<file path="src/rtl/core_run_monitor.sv">
// Run-control/trace monitor: detects ECALL/EBREAK and watchdog expiry, counts cycles/instructions, drains, then halts. Trace buffer only with MON_TRACE_EN.
// Latency: counters and cause update one cycle after the qualifying edge; halt_o rises DRAIN_CYCLES+1 cycles after the stop edge; trace read data is registered (1 cycle).
// Backpressure: none; this block only observes the instruction stream and never stalls the core.
module core_run_monitor #(
    parameter int XLEN         = 32,
    parameter int CNT_W        = 32,
    parameter int TRACE_DEPTH  = 16,
    parameter int TIMEOUT      = 1000,
    parameter int DRAIN_CYCLES = 1
) (
    input  logic                         clk,
    input  logic                         reset,
    input  logic                         valid_i,
    input  logic [XLEN-1:0]              pc_i,
    input  logic [XLEN-1:0]              instr_i,
    input  logic [$clog2(TRACE_DEPTH)-1:0] trace_rd_idx_i,
    output logic                         halt_o,
    output logic [1:0]                   halt_cause_o,
    output logic [CNT_W-1:0]             cycle_cnt_o,
    output logic [CNT_W-1:0]             instr_cnt_o,
    output logic [$clog2(TRACE_DEPTH):0] trace_count_o,
    output logic [XLEN-1:0]              trace_pc_o,
    output logic [XLEN-1:0]              trace_instr_o
);
    localparam int IDX_W = $clog2(TRACE_DEPTH);
    localparam logic [XLEN-1:0]  INSTR_ECALL  = XLEN'(32'h0000_0073);
    localparam logic [XLEN-1:0]  INSTR_EBREAK = XLEN'(32'h0010_0073);
    localparam logic [CNT_W-1:0] CNT_MAX      = '1;
    localparam logic [CNT_W-1:0] TIMEOUT_LAST = (TIMEOUT > 0) ? CNT_W'(TIMEOUT - 1) : '0;
    localparam logic [7:0]       DRAIN_LOAD   = 8'(DRAIN_CYCLES);

    typedef enum logic [1:0] {
        ST_RUN,
        ST_DRAIN,
        ST_HALTED
    } state_t;

    state_t           state_q, state_d;
    logic [1:0]       cause_q, cause_d;
    logic [7:0]       drain_q, drain_d;
    logic [CNT_W-1:0] cycle_q, instr_q;
    logic             accept;
    logic             stop_ecall, stop_ebreak, timeout_hit;

    always_comb begin
        state_d     = state_q;
        cause_d     = cause_q;
        drain_d     = drain_q;
        accept      = (state_q == ST_RUN) && valid_i;
        stop_ecall  = accept && (instr_i == INSTR_ECALL);
        stop_ebreak = accept && (instr_i == INSTR_EBREAK);
        timeout_hit = (TIMEOUT != 0) && (state_q == ST_RUN) && (cycle_q == TIMEOUT_LAST);

        case (state_q)
            ST_RUN: begin
                if (stop_ecall || stop_ebreak || timeout_hit) begin
                    // Instruction causes take precedence over a coincident timeout.
                    if (stop_ecall)       cause_d = 2'b01;
                    else if (stop_ebreak) cause_d = 2'b10;
                    else                  cause_d = 2'b11;
                    drain_d = DRAIN_LOAD;
                    state_d = (DRAIN_LOAD == 8'd0) ? ST_HALTED : ST_DRAIN;
                end
            end
            ST_DRAIN: begin
                if (drain_q <= 8'd1) state_d = ST_HALTED;
                else                 drain_d = drain_q - 8'd1;
            end
            ST_HALTED: begin
                state_d = ST_HALTED;
            end
            default: begin
                state_d = ST_RUN;
            end
        endcase
    end

    always_ff @(posedge clk) begin
        if (reset) begin
            state_q <= ST_RUN;
            cause_q <= 2'b00;
            drain_q <= 8'd0;
            cycle_q <= '0;
            instr_q <= '0;
        end else begin
            state_q <= state_d;
            cause_q <= cause_d;
            drain_q <= drain_d;
            if ((state_q != ST_HALTED) && (cycle_q != CNT_MAX)) cycle_q <= cycle_q + CNT_W'(1);
            if (accept && (instr_q != CNT_MAX))                 instr_q <= instr_q + CNT_W'(1);
        end
    end

    assign halt_o       = (state_q == ST_HALTED);
    assign halt_cause_o = cause_q;
    assign cycle_cnt_o  = cycle_q;
    assign instr_cnt_o  = instr_q;

`ifdef MON_TRACE_EN
    logic [XLEN-1:0]  mem_pc    [TRACE_DEPTH];
    logic [XLEN-1:0]  mem_instr [TRACE_DEPTH];
    logic [IDX_W-1:0] wr_ptr;
    logic [IDX_W:0]   tcount;
    logic [XLEN-1:0]  rd_pc, rd_instr;
    logic [IDX_W-1:0] rd_addr;

    // Index 0 is the most recent write, i.e. the slot just behind wr_ptr.
    assign rd_addr = wr_ptr - IDX_W'(1) - trace_rd_idx_i;

    always_ff @(posedge clk) begin
        if (reset) begin
            wr_ptr   <= '0;
            tcount   <= '0;
            rd_pc    <= '0;
            rd_instr <= '0;
            for (int i = 0; i < TRACE_DEPTH; i++) begin
                mem_pc[i]    <= '0;
                mem_instr[i] <= '0;
            end
        end else begin
            rd_pc    <= mem_pc[rd_addr];
            rd_instr <= mem_instr[rd_addr];
            if (accept) begin
                mem_pc[wr_ptr]    <= pc_i;
                mem_instr[wr_ptr] <= instr_i;
                wr_ptr            <= wr_ptr + IDX_W'(1);
                if (tcount != (IDX_W+1)'(TRACE_DEPTH)) tcount <= tcount + (IDX_W+1)'(1);
            end
        end
    end

    assign trace_count_o = tcount;
    assign trace_pc_o    = rd_pc;
    assign trace_instr_o = rd_instr;
`else
    logic unused_trace;
    assign unused_trace  = ^{pc_i, trace_rd_idx_i};
    assign trace_count_o = '0;
    assign trace_pc_o    = '0;
    assign trace_instr_o = '0;
`endif

endmodule

</file>
<file path="config.mk">
export PLATFORM = asap7
export DESIGN_NAME = core_run_monitor
export DESIGN_NICKNAME = d
export VERILOG_FILES = /design/src/rtl/core_run_monitor.sv
export SDC_FILE = /design/constraint.sdc
export NUM_CORES = 1
export LEC_CHECK = 0
export BUFFER_PORTS_ARGS = -buffer_cell BUFx2_ASAP7_75t_R
export CAP_MARGIN = 20
export CORE_MARGIN = 1
export CORE_UTILIZATION = 35
export CORNER = WC
export DETAILED_ROUTE_END_ITERATION = 10
export PLACE_DENSITY_LB_ADDON = 0.15
export SLEW_MARGIN = 30
export SYNTH_ARGS = -nofsm -noshare
export SYNTH_HDL_FRONTEND = slang
export SYNTH_SLANG_ARGS = --single-unit
export TNS_END_PERCENT = 50
</file>
<file path="constraint.sdc">
# times in ps, capacitances in fF
create_clock -name clk -period 530 [get_ports clk]
set_input_delay 132.5 -clock clk [delete_from_list [all_inputs] [get_ports clk]]
set_output_delay 132.5 -clock clk [all_outputs]
set_load 5 [all_outputs]
</file>
==> summary.txt, run 1 <==
GRT
  • First-pass GRT wire length: 2300 um
  • Largest net degree at the start of global routing: 30
  • GRT Residual Overflow: 0
  • GRT Total Usage: 7.32%
  • Vias in the first global route: 4,760

Placement
  • Dpl ws: -9.32 ps
  • Placed insts: 760
  • Post-DP HPWL: 1150 um
  • Routability cong.: 0.559
  • I/O Buffers: 101

Clocking
  • Worst-path clk slew: 40 ps
  • CTS Buf Count: 9
  • CTS Buffer Depth: 2
  • CTS sink cnt: 76
  • Worst skew pair latency: 95 ps
  • H-tree Lvls: 3
  • CTS tree: done
  • Root Driver: BUFx4
  • Cts hold-fix bufs: 0

Worst setup path
  • Worst setup EP type: flip-flop
  • Crit-path max FO: 4
  • Kind of critical path: flip-flop to flip-flop
  • Crit. path cell count: 7
  • Delay-heaviest family, CP: simple AND/OR/NAND/NOR gates
  • Path depth of the worst reg2reg path: 7
  • CP arrival: 586 ps
  • Crit-path slowest cell: OR5x1
  • CP cell instances: OR4x1 > OR5x1 > OR4x1 > BUFx3 > OR4x1 > XNOR2x2 > NOR2x1
  • Max stage delay on crit path: 91 ps
  • Worst Path Required: 599 ps
  • Worst setup SP type: flip-flop
  • Worst path bufs/invs: 1
  • Most used cell, CP: OR4x1

Drt
  • Drt pass-1 iters: 4
  • Total Wirelength: 1440 um
  • DRC errors left: 0
  • Wire per inst: 1.85 um
  • M4 WL post-DR: 156 um
  • Vias: 4,940
  • M3 wire length: 633 um
  • DRT iter0 DRCs: 97
  • M2 Wirelength: 586 um
  • Post-route ant nets: 0
  • Vias per cell: 6.36

Die
  • Chip width: 15.5 um
  • IO Pins: 207
  • Starting density of the core: 35.8%
  • Row cnt: 49
  • Die area: 239 um2
  • Chip height: 15.5 um
  • CORE AREA: 177 um2

Timing
  • Worst Max-Slew Pin Slew: 165 ps
  • Setup ws final: 12.9 ps
  • Unrepaired setup endpoints after global routing: yes
  • Hold WS: 60.3 ps
  • Max-slew violation count: 0
  • Setup Skew: 8.14 ps
  • Final setup violation count: 0
  • Final worst-path cycle share: 97.6%
  • Fmax: 1.93 GHz
  • Final min period: 517 ps
  • Relative slew slack: 48.4%
  • Final Hold Fails: 0

Yosys
  • Cell area after synthesis: 63.5 um2
  • Syn_area_per_cell: 0.117 um2
  • Top_reg_cell synth: DFFHQNx1
  • Share of the yosys chip area belonging to registers: 34.9%
  • Synth Register Bits: 76
  • Post-synth cell types: 30
  • Area leader, netlist: DFFHQNx1
  • Top-area cell type share of the netlist area: 34.9%
  • Ys async rst share: 0%
  • Yosys warns: 1
  • Cells after synthesis: 543
  • Largest cells by area after synthesis: DFFHQNx1, BUFx2, INVx1, OR4x1, OAI21x1

Power and ir drop
  • Total power: 260 uW
  • Maximum VDD drop: 0.00120 V
  • Pwr Density: 3470 nW/um2
  • LEAKAGE: 1030 nW

Flow run
  • Max Cap Viol: 0

Worst hold path
  • Min-delay worst type: primary input to flip-flop
  • WHS Path Cells: 2

Layout
  • Syn-to-layout area delta: 18.3%
  • Share of cells above drive strength 1: 36.2%
  • Final #Nets: 745
  • Inserted Diodes: 0
  • Fin util: 42.4%
  • Final Non-Filler Cells: 777

Outcome
  • Status: complete, no violations
==> final cells by class <==
class                      count  area, um2
fill                         987        102
inverter                      86       3.78
timing repair buffer         154       11.4
multi-input combinational    278       29.9
sequential                    76       22.2
tie                           69       3.02
tap                           98       2.86
clock inverter                 4      0.335
clock buffer                  12       1.59
==> cells in the final DEF, fill, tap and decap left out, types with 5 or more instances in the layout <==
| cell | n |
|---|---|
| AND2x2 | 21 |
| AND3x1 | 27 |
| AND4x1 | 8 |
| AND5x1 | 5 |
| AO21x1 | 11 |
| AOI211x1 | 10 |
| AOI21x1 | 5 |
| BUFx2 | 150 |
| BUFx4 | 9 |
| DFFHQNx1 | 76 |
| INVx1 | 85 |
| NAND2x1 | 12 |
| NOR2x1 | 16 |
| OA211x2 | 19 |
| OA21x2 | 9 |
| OAI21x1 | 23 |
| OR2x2 | 12 |
| OR3x1 | 24 |
| OR4x1 | 35 |
| OR5x1 | 14 |
| TIELOx1 | 69 |
| XNOR2x2 | 12 |
==> through the flow <==
step / area, um2 / setup TNS, ps
2_1_floorplan: 66.6 / -244
3_3_place_gp: 73.0 / -31.8
3_5_place_dp: 73.0 / -51.9
4_1_cts: 74.9 / 0
5_1_grt: 75.1 / -1.64
6_report: 75.1 / 0
==> metal layers <==
layer  share of wire (%)  GRT usage, %  vias up
M4                    11          3.70       82
M5                   4.4          2.61        0
M2                    41          16.5     2600
M3                    44          13.2      287
M7                     0             0        -
M6                     0             0        0
M1                     -             -     1971
==> synthesized netlist by cell type, types with 8 or more instances <==
cell type  instances
BUFx2             96
INVx1             86
DFFHQNx1          76
OR4x1             35
AND3x1            27
OR3x1             24
OAI21x1           23
AND2x2            21
OA211x2           19
NOR2x1            16
OR5x1             14
NAND2x1           12
OR2x2             12
XNOR2x2           12
AO21x1            11
AOI211x1          10
OA21x2             9
AND4x1             8
==> power breakdown <==
group | total [mW] | internal (mW) | switching (mW) | leakage [nW]
clock network | 0.0974 | 0.0471 | 0.0503 | 33.8
registers | 0.134 | 0.134 | 0.000366 | 191
logic | 0.0289 | 0.00668 | 0.0214 | 801
total | 0.260 | 0.187 | 0.0721 | 1030
==> cells by family (layout without fill, tap and decap cells) <==
group,after synthesis,in the layout,synth area share [%]
AO/OA/AOI/OAI,87,87,17.0
XOR/XNOR,12,12,3.03
other,1,69,0.0689
flip-flops,76,76,34.9
buffers and inverters,188,256,17.9
AND/OR/NAND/NOR,179,179,27.1
==> timing repair <==
action                                  CTS  global route
setup buffers                             0             1
endpoints found under the setup margin    0             7
gates resized for setup                   0             1
==> registers in the layout, indices dropped and copies added (netlist names) <==
register / cells
halt_cause_o: 2
drain_q: 8
cycle_cnt_o: 32
state_q: 2
instr_cnt_o: 32
==> worst paths after layout <==
kind                                        end             from  slack (ps)
worst max-delay path            instr_cnt_o[30]  instr_cnt_o[11]          13
worst min-delay path            halt_cause_o[0]      instr_i[20]          60
worst max register to register  instr_cnt_o[30]  instr_cnt_o[11]          13
worst min register to register  halt_cause_o[0]  halt_cause_o[0]          86
Power figures use the tool's default switching activity.
==> run 2, diff against run 1 <==
--- a/config.mk
+++ b/config.mk
@@ -5,7 +5,7 @@
 export SDC_FILE = /design/constraint.sdc
 export NUM_CORES = 1
 export LEC_CHECK = 0
-export BUFFER_PORTS_ARGS = -buffer_cell BUFx2_ASAP7_75t_R
+export BUFFER_PORTS_ARGS = -buffer_cell BUFx4_ASAP7_75t_R
 export CAP_MARGIN = 20
 export CORE_MARGIN = 1
 export CORE_UTILIZATION = 35
==> run 2 against run 1 <==
  * Flip-flop and latch count stayed put
  * Clock skew shrank 0.42 ps
  * Core utilization grew 1.8 points
  * Die area unchanged
  * Cell area is 4.2% higher
==> summary.txt, run 2 (same netlist as run 1, synthesis figures left out) <==
Worst hold path
  • Min-delay worst type: primary input to flip-flop (unchanged)

Timing
  • Unrepaired setup endpoints after global routing: no (was yes)
  • Setup Skew: 7.72 ps (was 8.14 ps)
  • Relative slew slack: 46.8% (was 48.4%)
  • Final worst-path cycle share: 96.4% (was 97.6%)
  • Worst Max-Slew Pin Slew: 170 ps (was 165 ps)
  • Final min period: 511 ps (was 517 ps)
  • Max-slew violation count: 0 (unchanged)
  • Fmax: 1.96 GHz (was 1.93 GHz)
  • Final Hold Fails: 0 (unchanged)
  • Final setup violation count: 0 (unchanged)

Worst setup path
  • Crit-path max FO: 26 (was 4)
  • Critical path endpoint: instr_cnt_o[18] (was instr_cnt_o[30])
  • Worst Path Required: 602 ps (was 599 ps)
  • Worst setup EP type: flip-flop (unchanged)
  • CP Launch Point: instr_cnt_o[9] (was instr_cnt_o[11])
  • Path depth of the worst reg2reg path: 7 (unchanged)
  • FF-to-FF Start: instr_cnt_o[9] (was instr_cnt_o[11])
  • Worst r2r dst: instr_cnt_o[18] (was instr_cnt_o[30])
  • CP arrival: 583 ps (was 586 ps)
  • Kind of critical path: flip-flop to flip-flop (unchanged)
  • Worst setup SP type: flip-flop (unchanged)
  • Worst reg-to-reg setup slack: 19 ps (was 13 ps)

GRT
  • GRT Total Usage: 7.34% (was 7.32%)
  • Largest net degree at the start of global routing: 36 (was 30)
  • Vias in the first global route: 4,847 (was 4,760)
  • GRT Residual Overflow: 0 (unchanged)
  • First-pass GRT wire length: 2300 um (about the same)

Placement
  • Area post-placement: 75.9 um2 (was 73.0 um2)
  • Placed insts: 758 (was 760)
  • Post-DP HPWL: 1160 um (was 1150 um)
  • I/O Buffers: 101 (unchanged)
  • Routability cong.: 0.566 (was 0.559)

Power and ir drop
  • Maximum VDD drop: 0.00183 V (was 0.00120 V)
  • LEAKAGE: 1180 nW (was 1030 nW)
  • Pwr Density: 3550 nW/um2 (was 3470 nW/um2)

Clocking
  • Root Driver: BUFx4 (unchanged)
  • CTS tree: done (unchanged)
  • Worst-path clk slew: 37 ps (was 40 ps)
  • CTS Buf Count: 9 (unchanged)
  • H-tree Lvls: 3 (unchanged)
  • Setup repair bufs after CTS: 0 (unchanged)
  • Worst skew pair latency: 94 ps (was 95 ps)
  • CTS Buffer Depth: 2 (unchanged)
  • CTS sink cnt: 76 (unchanged)

Layout
  • Syn-to-layout area delta: 23.2% (was 18.3%)
  • Design area: 78.2 um2 (was 75.1 um2)
  • Share of cells above drive strength 1: 35.9% (was 36.2%)
  • Most common cell after layout, fill and taps aside: BUFx4 (was BUFx2)
  • Final Non-Filler Cells: 773 (was 777)
  • Commonest non-fill, non-tap cells in the layout: BUFx4, INVx1, DFFHQNx1 (was BUFx2, INVx1, DFFHQNx1)
  • Inserted Diodes: 0 (unchanged)
  • Fin util: 44.1% (was 42.4%)
  • Final #Nets: 742 (was 745)

Die
  • Starting density of the core: 35.8% (unchanged)
  • Chip width: 15.5 um (unchanged)
  • CORE AREA: 177 um2 (unchanged)
  • Chip height: 15.5 um (unchanged)
  • IO Pins: 207 (unchanged)
  • Die area: 239 um2 (unchanged)
  • Row cnt: 49 (unchanged)

Drt
  • Vias per cell: 6.36 (about the same)
  • Post-route ant nets: 0 (unchanged)
  • DRT iter0 DRCs: 105 (was 97)
  • Drt pass-1 iters: 5 (was 4)
  • Total Wirelength: 1440 um (about the same)
  • Wire per inst: 1.86 um (was 1.85 um)
  • DRC errors left: 0 (unchanged)
  • Vias: 4,913 (was 4,940)

Flow run
  • Max Cap Viol: 0 (unchanged)

Outcome
  • Status: complete, no violations (unchanged)
==> run 2: per-layer routing <==
layer | wire length, um | global-route usage [%]
M2 | 587 | 16.4
M3 | 621 | 13.2
M4 | 168 | 4.08
M5 | 64 | 2.54
M6 | 0 | 0
M7 | 0 | 0
==> run 2: worst max-delay path, stage by stage (launching register included) <==
cell      delay (ps)
DFFHQNx1          88
OR4x1             75
OR5x1             90
OR4x1             78
OAI21x1           27
BUFx10            46
OR4x1             40
AND3x1            39
==> run 2: how the worst min path moves through the flow <==
| stage | slack (ps) | to | start | cells past startpoint |
|---|---|---|---|---|
| finish | 70 | halt_cause_o[0] | instr_i[20] | 2 |
| global placement | 85 | halt_cause_o[0] | halt_cause_o[0] | 1 |
| detailed placement | 86 | halt_cause_o[0] | halt_cause_o[0] | 1 |
| CTS | 67 | halt_cause_o[0] | instr_i[20] | 2 |
| floorplan | 82 | halt_cause_o[0] | halt_cause_o[0] | 1 |
| global route | 66 | halt_cause_o[0] | instr_i[20] | 2 |
==> run 2: area by class of cell <==
class,count,area (um2)
clock buffers,14,2.19
clock inverters,1,0.0729
fillers,996,99.0
inverters,86,3.78
multi-input cells,278,29.9
flip-flops and latches,76,22.2
well taps,98,2.86
tie cells,69,3.02
repair buffers,151,14.2
==> run 2: through the flow <==
stage / hold WS (ps) / power [mW] / setup TNS [ps] / setup slack, ps
after global placement: 85.3 / 0.171 / -166 / -23.0
after detailed placement: 85.8 / 0.171 / -192 / -25.8
final: 70.4 / 0.277 / 0 / 18.9
after CTS: 66.6 / 0.278 / 0 / 15.1
after global routing: 65.5 / 0.284 / 0 / 4.83
after floorplan: 81.6 / 0.170 / -244 / -26.5
==> run 2: repair_timing <==
item | 4_1_cts | 5_1_grt
hold buffers | 0 | 0
gates resized for setup | 0 | 1
setup endpoints to repair | 0 | 1
==> run 2: power by group <==
| group | internal [mW] | switching, mW | leakage, nW |
|---|---|---|---|
| Clock | 0.0643 | 0.0470 | 42.8 |
| Combinational | 0.00918 | 0.0215 | 948 |
| Sequential | 0.134 | 0.000370 | 191 |
| Total | 0.207 | 0.0689 | 1180 |
